## src/rtl/spibridge_pkg.sv

```systemverilog
// Shared types and constants for the SPI frame bridge.
package spibridge_pkg;

    localparam int unsigned BITCNT_W = 16;

    localparam logic [1:0] MODE_CPOL_MASK = 2'b10;
    localparam logic [1:0] MODE_CPHA_MASK = 2'b01;

    typedef enum logic [1:0] {
        IDLE  = 2'd0,
        SHIFT = 2'd1,
        CHECK = 2'd2
    } state_t;

    function automatic logic mode_cpol(input int unsigned mode);
        return (2'(mode) & MODE_CPOL_MASK) != 2'b00;
    endfunction

    function automatic logic mode_cpha(input int unsigned mode);
        return (2'(mode) & MODE_CPHA_MASK) != 2'b00;
    endfunction

endpackage

```

## src/rtl/spi_sync_edge.sv

```systemverilog
// Two-flop synchroniser with a history flop; flags rising and falling edges of the synced level.
module spi_sync_edge #(
    parameter logic RST_VAL = 1'b0
) (
    input  logic clk,
    input  logic rst_n,
    input  logic d,
    output logic q,
    output logic q_s1,
    output logic rise_c,
    output logic fall_c
);

    logic s1;
    logic s2;
    logic hist;

    always_ff @(posedge clk or negedge rst_n) begin
        if (!rst_n) begin
            s1   <= RST_VAL;
            s2   <= RST_VAL;
            hist <= RST_VAL;
        end else begin
            s1   <= d;
            s2   <= s1;
            hist <= s2;
        end
    end

    assign q      = s2;
    assign q_s1   = s1;
    assign rise_c = s2 & ~hist;
    assign fall_c = ~s2 & hist;

endmodule

```

## src/rtl/spi_bridge_slave.sv

```systemverilog
// SPI slave frame bridge: shifts one frame in/out per chip-select window, validates length
// and header, and raises a watchdog when good frames stop arriving.
module spi_bridge_slave
    import spibridge_pkg::*;
#(
    parameter int unsigned           FRAME_BITS   = 64,
    parameter int unsigned           MSGID_BITS   = 32,
    parameter logic [MSGID_BITS-1:0] MSGID        = 32'h74697277,
    parameter int unsigned           SPI_MODE     = 0,
    parameter logic [31:0]           TIMEOUT_CLKS = 32'd5000000
) (
    input  logic                  clk,
    input  logic                  rst_n,
    input  logic                  sclk,
    input  logic                  sel,
    input  logic                  mosi,
    output logic                  miso,
    output logic                  miso_oe,
    input  logic [FRAME_BITS-1:0] tx_data,
    output logic                  tx_ack,
    output logic [FRAME_BITS-1:0] rx_data,
    output logic                  rx_valid,
    output logic                  err_len,
    output logic                  err_id,
    output logic                  timeout
);

    localparam logic                CPOL      = mode_cpol(SPI_MODE);
    localparam logic                CPHA      = mode_cpha(SPI_MODE);
    localparam logic [BITCNT_W-1:0] FRAME_CNT = BITCNT_W'(FRAME_BITS);

    logic sclk_lvl_unused, sclk_s1_unused, lead, trail;
    logic sel_s, sel_s1, sel_rise, sel_fall;
    logic mosi_s, mosi_s1_unused, mosi_rise_unused, mosi_fall_unused;

    spi_sync_edge #(.RST_VAL(1'b0)) u_sync_sclk (
        .clk(clk), .rst_n(rst_n), .d(sclk ^ CPOL), .q(sclk_lvl_unused),
        .q_s1(sclk_s1_unused), .rise_c(lead), .fall_c(trail)
    );

    spi_sync_edge #(.RST_VAL(1'b1)) u_sync_sel (
        .clk(clk), .rst_n(rst_n), .d(sel), .q(sel_s),
        .q_s1(sel_s1), .rise_c(sel_rise), .fall_c(sel_fall)
    );

    spi_sync_edge #(.RST_VAL(1'b0)) u_sync_mosi (
        .clk(clk), .rst_n(rst_n), .d(mosi), .q(mosi_s),
        .q_s1(mosi_s1_unused), .rise_c(mosi_rise_unused), .fall_c(mosi_fall_unused)
    );

    state_t                state, state_nxt;
    logic [FRAME_BITS-1:0] tx_sr, tx_sr_nxt, rx_sr, rx_sr_nxt, rx_data_nxt;
    logic [BITCNT_W-1:0]   bitcnt, bitcnt_nxt;
    logic                  fall_pend, fall_pend_nxt;
    logic                  tx_ack_nxt, rx_valid_nxt, err_len_nxt, err_id_nxt;
    logic [1:0]            sync_fill;
    logic                  armed;
    logic [31:0]           wd_cnt, wd_nxt;
    logic                  sample_c, shift_c, start_c;

    assign sample_c = CPHA ? trail : lead;
    assign shift_c  = CPHA ? lead : trail;
    // A fall only counts once sel has been seen high after reset and the pin is still low one stage back.
    assign start_c  = sel_fall & ~sel_s1 & armed;

    assign miso    = tx_sr[FRAME_BITS-1];
    assign miso_oe = ~sel_s;

    always_comb begin
        state_nxt     = state;
        tx_sr_nxt     = tx_sr;
        rx_sr_nxt     = rx_sr;
        bitcnt_nxt    = bitcnt;
        rx_data_nxt   = rx_data;
        fall_pend_nxt = fall_pend;
        tx_ack_nxt    = 1'b0;
        rx_valid_nxt  = 1'b0;
        err_len_nxt   = 1'b0;
        err_id_nxt    = 1'b0;
        case (state)
            IDLE: begin
                fall_pend_nxt = 1'b0;
                if (start_c || fall_pend) begin
                    state_nxt  = SHIFT;
                    tx_sr_nxt  = tx_data;
                    tx_ack_nxt = 1'b1;
                    bitcnt_nxt = '0;
                end
            end
            SHIFT: begin
                if (sel_rise) begin
                    state_nxt = CHECK;
                end else begin
                    if (sample_c) begin
                        rx_sr_nxt = {rx_sr[FRAME_BITS-2:0], mosi_s};
                        if (bitcnt != '1) bitcnt_nxt = bitcnt + BITCNT_W'(1);
                    end
                    // In CPHA=1 the first leading edge only presents the already-loaded MSB.
                    if (shift_c && !(CPHA && bitcnt == '0)) begin
                        tx_sr_nxt = {tx_sr[FRAME_BITS-2:0], 1'b0};
                    end
                end
            end
            CHECK: begin
                state_nxt     = IDLE;
                fall_pend_nxt = start_c;
                if (bitcnt != FRAME_CNT) begin
                    err_len_nxt = 1'b1;
                end else if (rx_sr[FRAME_BITS-1 -: MSGID_BITS] != MSGID) begin
                    err_id_nxt = 1'b1;
                end else begin
                    rx_data_nxt  = rx_sr;
                    rx_valid_nxt = 1'b1;
                end
            end
            default: state_nxt = IDLE;
        endcase
    end

    always_ff @(posedge clk or negedge rst_n) begin
        if (!rst_n) begin
            state     <= IDLE;
            tx_sr     <= '0;
            rx_sr     <= '0;
            bitcnt    <= '0;
            fall_pend <= 1'b0;
            rx_data   <= '0;
            tx_ack    <= 1'b0;
            rx_valid  <= 1'b0;
            err_len   <= 1'b0;
            err_id    <= 1'b0;
        end else begin
            state     <= state_nxt;
            tx_sr     <= tx_sr_nxt;
            rx_sr     <= rx_sr_nxt;
            bitcnt    <= bitcnt_nxt;
            fall_pend <= fall_pend_nxt;
            rx_data   <= rx_data_nxt;
            tx_ack    <= tx_ack_nxt;
            rx_valid  <= rx_valid_nxt;
            err_len   <= err_len_nxt;
            err_id    <= err_id_nxt;
        end
    end

    // Arming: a frame may start only after sel has been observed inactive since reset.
    always_ff @(posedge clk or negedge rst_n) begin
        if (!rst_n) begin
            sync_fill <= 2'b00;
            armed     <= 1'b0;
        end else begin
            sync_fill <= {sync_fill[0], 1'b1};
            armed     <= armed | (sync_fill[1] & sel_s);
        end
    end

    always_comb begin
        wd_nxt = wd_cnt;
        if (rx_valid_nxt) begin
            wd_nxt = '0;
        end else if (wd_cnt != TIMEOUT_CLKS) begin
            wd_nxt = wd_cnt + 32'd1;
        end
    end

    always_ff @(posedge clk or negedge rst_n) begin
        if (!rst_n) begin
            wd_cnt  <= '0;
            timeout <= 1'b0;
        end else begin
            wd_cnt  <= wd_nxt;
            timeout <= (TIMEOUT_CLKS != 32'd0) && (wd_nxt == TIMEOUT_CLKS);
        end
    end

endmodule

```

## config.mk

```make
export PLATFORM = asap7
export DESIGN_NAME = spi_bridge_slave
export DESIGN_NICKNAME = d
export VERILOG_FILES = /design/src/rtl/spibridge_pkg.sv /design/src/rtl/spi_sync_edge.sv /design/src/rtl/spi_bridge_slave.sv
export SDC_FILE = /design/constraint.sdc
export NUM_CORES = 1
export LEC_CHECK = 0
export ABC_AREA = 1
export BUFFER_PORTS_ARGS = -buffer_cell BUFx4_ASAP7_75t_R
export CAP_MARGIN = 25
export CORE_MARGIN = 1
export CORE_UTILIZATION = 30
export CORNER = TC
export DETAILED_ROUTE_END_ITERATION = 8
export HOLD_SLACK_MARGIN = 12.0
export PLACE_DENSITY = 0.46
export SLEW_MARGIN = 20
export SYNTH_ARGS = -nofsm -noshare
export SYNTH_HDL_FRONTEND = slang
export SYNTH_SLANG_ARGS = --single-unit
```

## constraint.sdc

```tcl
# times in ps, capacitances in fF
create_clock -name clk -period 620 [get_ports clk]
set_clock_uncertainty 10 [all_clocks]
set_input_delay 124 -clock clk [delete_from_list [all_inputs] [get_ports clk]]
set_output_delay 124 -clock clk [all_outputs]
set_load 3 [all_outputs]
```

# [Word-level counts from Yosys, hierarchy flattened]
# Cells that the tools add are included.
# Widths: inputs -> output; s select.
[totals] latch_bits=0 register_bits=259 n_memories=0 mem_bits_rw=0 word_cells=87 mem_bits_ro=0 in_bits=69 out_inout_bits=71
[classes] muxes=25 add_sub_neg=2 n_shift=0 bitwise=16 n_div=0 order_cmp=0 mul=0 reduce_logical=9 n_eq_ne=13
[ops] op="$mux 64" n=3
[ops] op="$pmux 64 s2" n=1
[ops] op="$mux 16" n=4
[ops] op="$mux 32" n=2
[ops] op="$add 32x1->32 const B" n=1
[ops] op="$eq 32x23->1 const B" n=1
[ops] op="$ne 32x23->1 const B" n=1
[ops] op="$ne 32x31->1 const B" n=1
[ops] op="$pmux 16 s2" n=1
[ops] op="$add 16x1->16 const B" n=1
[ops] op="$ne 16x16->1 const B" n=1
[ops] op="$ne 16x7->1 const B" n=1
[ops] op="$ne 2x2->1 const B" n=6
[ops] op="$mux 1" n=10
[ops] op="$not 1->1" n=8
[ops] op="$and 1x1->1" n=7
[ops] op="$reduce_and 3->1" n=2
[ops] op="$reduce_and 5->1" n=1
[ops] op="$mux 2" n=2
[ops] op="$pmux 2 s2" n=1
[ops] op="$reduce_and 4->1" n=1
[ops] op="$reduce_bool 2->1" n=2
[ops] op="$eq 2x1->1 const B" n=1
[ops] op="$eq 2x2->1 const B" n=1
[ops] op="5 further kinds" n=5

# [Logic depth before layout (Yosys ltp)]
# Gate-level depths: netlist of the first run.
[depth] word_depth=7 mapped_depth=15 depth_no_buf=15

# [By module]
# A second synthesis of the first run with hierarchy kept.
[unflattened] cells_unflattened=1442 hier_area_um2=199.134
[by_module_without_submodules] module="spi_bridge_slave" cells_each=1415 instances=1 area_each_um2=194.322
[by_module_without_submodules] module="spi_sync_edge" cells_each=9 instances=3 area_each_um2=1.604

# [Least setup slack after synthesis of the first run]
# OpenSTA, ideal clock, no wires.
[synth_timing] path_type="reg-to-reg" startpoint="register bitcnt[0]" endpoint="register bitcnt[8]" stages_incl_launch_ff=15 t_arrival_ps=352.0 setup_slack_ps=235.9 synth_period_minus_slack_ps=384.1 cell_sequence="DFFASRHQNx1 -> NOR2x2 -> AND2x4 -> NAND2x2 -> NOR2x2 -> NAND2x2 -> NOR2x2 -> NAND3x2 -> NOR3x2 -> NAND2x2 -> OAI21x1 -> AOI21x1 -> BUFx6f -> NAND2x1 -> NAND2x2"
[synth_between] elab_chain_cells=5
[synth_lines] item="start, declared" line="spi_bridge_slave.sv:53" text="logic [BITCNT_W-1:0] bitcnt, bitcnt_nxt;"
[synth_lines] item="start signal, assigned" line="spi_bridge_slave.sv:136" text="bitcnt <= bitcnt_nxt;"
[synth_lines] item="$add 16x1->16" line="spi_bridge_slave.sv:96" text="if (bitcnt != '1) bitcnt_nxt = bitcnt + BITCNT_W'(1);"
[synth_lines] item="$mux 16" line="spi_bridge_slave.sv:96"
[synth_lines] item="$mux 16" line="spi_bridge_slave.sv:94" text="if (sample_c) begin"
[synth_lines] item="$mux 16" line="spi_bridge_slave.sv:91" text="if (sel_rise) begin"
[synth_lines] item="$pmux 16 s2" line="spi_bridge_slave.sv:80" text="case (state)"
# Parallel ways exist; a longest one is shown, timed or not. The select of a mux whose other input is x is not followed.
# A chain may end at the register's enable or synchronous reset.

# [Worst setup path after layout of the first run]
[layout_timing] startpoint="register bitcnt[6]" endpoint="register rx_data[27]"
[layout_between] elab_chain_cells=3
[layout_lines] item="$ne 16x7->1" line="spi_bridge_slave.sv:107" text="if (bitcnt != FRAME_CNT) begin"
[layout_lines] item="$not 1->1 (no source line)"
[layout_lines] item="$reduce_and 3->1 (no source line)"
[layout_lines] item="end signal, assigned" line="spi_bridge_slave.sv:138" text="rx_data <= rx_data_nxt;"
[layout_lines] item="end, declared" line="spi_bridge_slave.sv:21" text="output logic [FRAME_BITS-1:0] rx_data,"
# No other way between the ends.

==> results of run 1 <==
flip-flops by register name, summed over array words and instances (netlist names), 2 cells and up:
signal,flops
bitcnt,16
rx_data,64
rx_sr,64
state,2
sync_fill,2
tx_sr,64
wd_cnt,32
cells by family after synthesis:
kind of cell	count (synthesis)	share of synthesized area, %
compound gates	287	14.4
xor+xnor	7	0.576
buf+inv	252	7.13
flops	259	50.3
other cells	1	0.0224
simple gates	574	27.6
report_power, final:
group          switching [mW]  internal (mW)
clock network           0.177          0.215
registers               0.125          0.533
logic                   0.205          0.208
total                   0.507          0.956
cells in the final DEF (no fill, tap or decap), types with 2 or more instances in the layout:
cell type,count
TIEHIx1_ASAP7_75t_R,260
DFFASRHQNx1_ASAP7_75t_R,259
NOR2x1_ASAP7_75t_R,243
NAND2x1_ASAP7_75t_R,225
INVx1_ASAP7_75t_R,181
AO21x1_ASAP7_75t_R,147
BUFx4_ASAP7_75t_R,138
OA21x2_ASAP7_75t_R,89
OAI21x1_ASAP7_75t_R,34
AND3x1_ASAP7_75t_R,25
AND2x2_ASAP7_75t_R,24
BUFx16f_ASAP7_75t_R,14
NAND2x2_ASAP7_75t_R,12
NAND3x1_ASAP7_75t_R,11
AOI21x1_ASAP7_75t_R,11
NOR2x2_ASAP7_75t_R,8
OR3x1_ASAP7_75t_R,7
XOR2x2_ASAP7_75t_R,7
BUFx8_ASAP7_75t_R,7
BUFx6f_ASAP7_75t_R,6
BUFx3_ASAP7_75t_R,5
INVx2_ASAP7_75t_R,4
NAND3x2_ASAP7_75t_R,4
NOR3x1_ASAP7_75t_R,4
BUFx2_ASAP7_75t_R,4
BUFx10_ASAP7_75t_R,4
AND4x1_ASAP7_75t_R,3
OR2x2_ASAP7_75t_R,3
AND2x4_ASAP7_75t_R,3
OAI22x1_ASAP7_75t_R,3
INVx8_ASAP7_75t_R,2
INVx4_ASAP7_75t_R,2
INVx3_ASAP7_75t_R,2
cell type report:
type / count / area share [%]
tap: 236 / 2.99
timing repair buffer: 151 / 6.85
inverter: 189 / 3.74
sequential: 259 / 42.6
tie: 260 / 4.94
multi-input combinational: 868 / 36.0
clock buffer: 27 / 2.80
clock inverter: 2 / 0.0696
path summary, 6_finish.rpt:
path | start | endpoint | slack [ps] | cells past startpoint
setup reg to reg | bitcnt[6]$_DFFE_PN0P_ | rx_data[27]$_DFFE_PN0P_ | 144 | 9
min in group clk | mosi | u_sync_mosi.q_s1$_DFF_PN0_ | 34 | 1
setup / recovery | bitcnt[6]$_DFFE_PN0P_ | rx_data[27]$_DFFE_PN0P_ | 144 | 9
max in group asynchronous | rst_n | tx_sr[38]$_DFFE_PN0P_ | 405 | 2
hold / removal | rst_n | rx_data[22]$_DFFE_PN0P_ | 33 | 1
hold reg to reg | u_sync_mosi.q_s1$_DFF_PN0_ | u_sync_mosi.q$_DFF_PN0_ | 36 | 1
per-stage QoR:
step	total power [mW]	setup slack, ps	hold slack [ps]	instances	utilization (%)
floorplan	1.03	236	36.6	1639	-
global placement	1.08	146	37.0	1962	34.6
detailed placement	1.08	144	36.9	1963	34.7
CTS	1.48	141	28.8	1992	35.7
global route	1.53	118	27.7	1992	35.7
finish	1.46	144	33.3	1992	35.7
metal layers:
| layer | up-vias | share of wire (%) | wire, um | global-route usage, % |
|---|---|---|---|---|
| M1 | 4716 | - | - | - |
| M3 | 346 | 47 | 1670 | 11.0 |
| M4 | 111 | 5.5 | 197 | 1.44 |
| M5 | 4 | 4.7 | 166 | 1.86 |
| M6 | 2 | 0 | 0 | 0 |
| M7 | - | 0.028 | 1 | 0 |
| M2 | 6791 | 43 | 1520 | 13.8 |
==> impl_metrics.csv, run 1 <==
group,metric,value,unit
die,die_area,756,um^2
hold_path,min-delay-path-class,"input port to asynchronous set/reset pin",
sta,max_slew.worst_pin.slew,230,ps
sta,max_freq,2.10,GHz
synth,netlist-cell-type-count,36,
pwr,power.density,6350,nW/um^2
sta,report.final.setup_viol,0,
finish,layout-drive-gt1-share,19.4,%
clock_tree,cts_tree,"built",
worst_setup_path,endpoint_kind,"flop",
sta,period_needed,476,ps
finish,antenna_cells_inserted,0,
pwr,ir_worst_vdd,1.94,mV
finish,area.sequential,98.2,um^2
detailed_routing,postRouteAntennaNets,0,
worst_setup_path,worst_ep_required_time,689,ps
synth,synthTopCellsByCount,"DFFASRHQNx1_ASAP7_75t_R (259), NOR2x1_ASAP7_75t_R (243), NAND2x1_ASAP7_75t_R (225), INVx1_ASAP7_75t_R (181), AO21x1_ASAP7_75t_R (147)",
die,core,646,um^2
sta,report.final.slew_viol_count,0,
synth,synthFlopType,"DFFASRHQNx1_ASAP7_75t_R",
synth,netlist_top_cells_area,"DFFASRHQNx1_ASAP7_75t_R (50%), NOR2x1_ASAP7_75t_R (11%), NAND2x1_ASAP7_75t_R (10%)",
worst_setup_path,worst_path_largest_cell_delay,91,ps
synth,yosys_warnings,1,
sta,timing.final.hold_violations,0,
detailed_routing,drt_drc_violations_left,0,
detailed_routing,via_count,12000,
worst_setup_path,crit_path_max_fanout,76,
finish,multi_input_area,82.9,um^2
sta,final_total_negative_setup_slack,0,ps
place,placement.cell_area,224,um^2
place,dp_hpwl,2.44,mm
die,std_cell_rows,94,
synth,synth.largest_area_cell,"DFFASRHQNx1_ASAP7_75t_R",
clock_tree,cts_resized,0,
worst_setup_path,critical-path-top-cell-by-count,"NAND2x1_ASAP7_75t_R",
outcome,run_status,"finished, final reports clean",
detailed_routing,drt_iter0_drc,253,
clock_tree,cts_max_path_buffers,3,
global_routing,overall_overflow_remaining_after_global_route,0,
clock_tree,cts.root.buffer_cell,"BUFx8_ASAP7_75t_R",
clock_tree,htreeDepth,1,
worst_setup_path,critPathBufInv,2,
detailed_routing,wl_per_cell,1.79,um
pwr,power_leakage,163,nW
sta,timing.slew.headroom,28.2,%
worst_setup_path,cp_cell_sequence,"INVx1 -> NAND2x1 -> NOR2x1 -> NAND2x1 -> NOR3x1 -> NAND2x1 -> BUFx6f -> NOR2x1 -> AO21x1",
detailed_routing,wl,3.56,mm
detailed_routing,firstDrtPassIters,4,
worst_setup_path,arrival,546,ps
synth,synth_seq_area_share,50.3,%
finish,finalInstanceArea,230,um^2
global_routing,via_count_of_the_first_global_routing_pass,11400,
die,io-pin-count,140,
clock_tree,worst_skew_pair.late_latency,86,ps
synth,syn-instance-count,1380,
sta,final.period_utilization,76.9,%
die,initial_utilization,30.2,%
synth,avgSynthCellArea,0.141,um^2
global_routing,grt_start_max_net_pins,136,
synth,yosys.area.top_type_share,50.3,%
global_routing,grt_pass1_wl,5.78,mm
worst_setup_path,critPathLaunchType,"flop",
clock_tree,cts.sink_count,259,
detailed_routing,vias_per_cell,6.01,
finish,syn2layout_area_growth,18.1,%
clock_tree,cts-hold-fix-buffers,0,
synth,syn_area,195,um^2
worst_setup_path,slowest_stage,"NAND2x1_ASAP7_75t_R",
clock_tree,tritoncts.num_buffers,17,
finish,nFillCells,3330,
run,drv.max_cap_violation_count,0,
die,x_dimension_of_the_die,27.5,um
clock_tree,cts.repair_timing.setup_buffer_count,0,
synth,asyncSetResetFlopFracSynth,100,%
place,place.port_buffers,139,
synth,post-synth-top-count-cell,"DFFASRHQNx1_ASAP7_75t_R",
worst_setup_path,crit_family,"simple AND/OR/NAND/NOR gates",
sta,unrepaired_setup_endpoints_after_global_routing,"no",
place,finalWeightedCongestion,0.535,
clock_tree,clk_pin_slew,17,ps
finish,design.final.nets,1815,
global_routing,grt_use_total,5.72,%
die,fp.dieH,27.5,um
worst_setup_path,type_of_the_worst_setup_path,"flop to flop",
synth,synth-seq-cells,259,
Power figures use the tool's default switching activity.
==> run 2: changes to the inputs <==
- clock period: 620 -> 460 ps (I/O delays scaled with it)
==> impl_metrics.csv, run 2 (same netlist as run 1, synthesis figures left out) <==
group,metric,value,unit
pwr,ir_worst_vdd,2.49,mV
detailed_routing,drt_drc_violations_left,0,
sta,final_total_negative_setup_slack,0,ps
clock_tree,worst_skew_pair.late_latency,85,ps
sta,period_needed,416,ps
sta,final.period_utilization,90.4,%
outcome,run_status,"finished, final reports clean",
pwr,power.density,8500,nW/um^2
sta,unrepaired_setup_endpoints_after_global_routing,"no",
place,dp_hpwl,2.49,mm
hold_path,min-delay-path-class,"input port to flop",
detailed_routing,drt_iter0_drc,250,
clock_tree,cts_resized,0,
worst_setup_path,arrival,475,ps
pwr,switching_power,0.689,mW
detailed_routing,wl_per_cell,1.76,um
worst_setup_path,critical_path.reg2reg.startpoint,"bitcnt[0]$_DFFE_PN0P_",
worst_setup_path,r2r_slack,44,ps
detailed_routing,vias_per_cell,6.01,
die,die_area,756,um^2
worst_setup_path,endpoint_kind,"flop",
sta,fin_worst_hold_slack,20.7,ps
clock_tree,cts.sink_count,259,
detailed_routing,firstDrtPassIters,4,
worst_setup_path,worst_ep_required_time,519,ps
clock_tree,clk_pin_slew,16,ps
pwr,total_power_consumption,1.98,mW
clock_tree,htreeDepth,1,
place,place_ws,35.6,ps
finish,layout_commonest_cell,"TIEHIx1_ASAP7_75t_R",
worst_setup_path,worst_setup_path_startpoint,"bitcnt[0]$_DFFE_PN0P_",
sta,timing.slew.headroom,45.2,%
sta,max_freq,2.40,GHz
pwr,seq_power_share,44.8,%
hold_path,hp-start,"sel",
pwr,power_leakage,168,nW
finish,syn2layout_area_growth,19.4,%
worst_setup_path,crit_path_max_fanout,10,
finish,nFillCells,3263,
finish,antenna_cells_inserted,0,
pwr,p_clk_share,26.4,%
run,drv.max_cap_violation_count,0,
pwr,internal_power,1.29,mW
sta,report.final.slew_viol_count,0,
finish,layout-drive-gt1-share,20.1,%
finish,layout.cells.most_common_list,"TIEHIx1_ASAP7_75t_R (260), DFFASRHQNx1_ASAP7_75t_R (259), NOR2x1_ASAP7_75t_R (243)",
global_routing,grt_start_max_net_pins,136,
detailed_routing,drt-m2-wl,1.53,mm
global_routing,grt_use_total,5.63,%
finish,largestRegisters,"rx_data: 64 flops, rx_sr: 64 flops, tx_sr: 64 flops",
sta,max_slew.worst_pin.slew,175,ps
clock_tree,tritoncts.num_buffers,17,
finish,layout.core_utilization,36.1,%
hold_path,timing.hold.worst_endpoint,"u_sync_sel.q_s1$_DFF_PN1_",
pwr,combPwrFrac,28.8,%
die,std_cell_rows,94,
sta,worst_slack,43.9,ps
global_routing,via_count_of_the_first_global_routing_pass,11300,
clock_tree,cts.root.buffer_cell,"BUFx8_ASAP7_75t_R",
worst_setup_path,critPathLaunchType,"flop",
die,fp.dieH,27.5,um
pwr,p_sw_share,34.8,%
detailed_routing,postRouteAntennaNets,0,
worst_setup_path,rr_endpoint,"bitcnt[8]$_DFFE_PN0P_",
sta,report.final.setup_viol,0,
die,core,646,um^2
die,io-pin-count,140,
die,x_dimension_of_the_die,27.5,um
global_routing,overall_overflow_remaining_after_global_route,0,
finish,design.final.nets,1832,
die,initial_utilization,30.2,%
sta,timing.final.hold_violations,0,
detailed_routing,wl_m3,1.66,mm
clock_tree,cts_max_path_buffers,3,
place,place.port_buffers,139,
hold_path,holdPathStages,2,
detailed_routing,via_count,12100,
worst_setup_path,type_of_the_worst_setup_path,"flop to flop",
clock_tree,cts_tree,"built",
detailed_routing,route.m4.wl,191,um
global_routing,grt_pass1_wl,5.72,mm
detailed_routing,wl,3.54,mm
worst_setup_path,ff2ff_path_depth,14,
place,finalWeightedCongestion,0.534,
## run 2: changes by cell type in the layout (fill, tap and decap cells not counted)
cell / change
INVx4_ASAP7_75t_R: +1
INVx3_ASAP7_75t_R: +2
BUFx24_ASAP7_75t_R: +3
BUFx2_ASAP7_75t_R: +1
BUFx3_ASAP7_75t_R: +6
BUFx6f_ASAP7_75t_R: +3
BUFx8_ASAP7_75t_R: +2
BUFx10_ASAP7_75t_R: -2
## run 2: timing repair
item | CTS | global route
endpoints found under the hold margin | 16 | 6
setup buffers | 0 | 0
hold buffers | 4 | 1
## run 2: metrics by stage
stage	instance area (um^2)	instances
global placement	225	1971
global route	233	2008
CTS	231	2004
finish	233	2008
floorplan	206	1639
detailed placement	225	1972
## run 2: metal layers
| layer | vias to the layer above | GRT usage, % | share of wire [%] |
|---|---|---|---|
| M7 | - | 0 | 0 |
| M6 | 0 | 0 | 0 |
| M5 | 2 | 1.77 | 4.4 |
| M4 | 117 | 1.34 | 5.4 |
| M3 | 357 | 11.0 | 47 |
| M2 | 6841 | 13.6 | 43 |
| M1 | 4749 | - | - |
## run 2: power by group through the flow
stage          sequential (mW)  combinational [mW]  clock, mW
2_1_floorplan            0.873               0.512          0
3_5_place_dp             0.899               0.562          0
4_1_cts                  0.889               0.566      0.539
5_1_grt                  0.899               0.605      0.558
3_3_place_gp             0.899               0.560          0
6_report                 0.887               0.569      0.523
## run 2: layout make-up
cell class	count	area (um^2)	share of cell area, %
Tie cell	260	11.4	4.88
Timing Repair Buffer	168	18.4	7.91
Tap cell	236	6.88	2.96
Sequential cell	259	98.2	42.2
Clock buffer	23	6.09	2.62
Inverter	189	8.60	3.69
Multi-Input combinational cell	868	82.9	35.6
Clock inverter	5	0.394	0.169
## run 2: worst max path at each step
stage | depth (start not counted) | end
after floorplan | 14 | bitcnt[8]$_DFFE_PN0P_
after global placement | 14 | bitcnt[8]$_DFFE_PN0P_
after detailed placement | 14 | bitcnt[8]$_DFFE_PN0P_
after CTS | 14 | bitcnt[8]$_DFFE_PN0P_
after global routing | 14 | bitcnt[10]$_DFFE_PN0P_
final | 14 | bitcnt[8]$_DFFE_PN0P_
## run 2: worst max-delay path, stage by stage, from the launching register on
cell	delay, ps
DFFASRHQNx1_ASAP7_75t_R	79
NOR2x2_ASAP7_75t_R	24
AND2x4_ASAP7_75t_R	26
NAND2x2_ASAP7_75t_R	15
NOR2x2_ASAP7_75t_R	16
NAND2x2_ASAP7_75t_R	20
NOR2x2_ASAP7_75t_R	20
NAND3x2_ASAP7_75t_R	28
NOR3x2_ASAP7_75t_R	27
NAND2x2_ASAP7_75t_R	26
OAI21x1_ASAP7_75t_R	15
AOI21x1_ASAP7_75t_R	19
BUFx3_ASAP7_75t_R	38
NAND2x1_ASAP7_75t_R	20
NAND2x2_ASAP7_75t_R	13
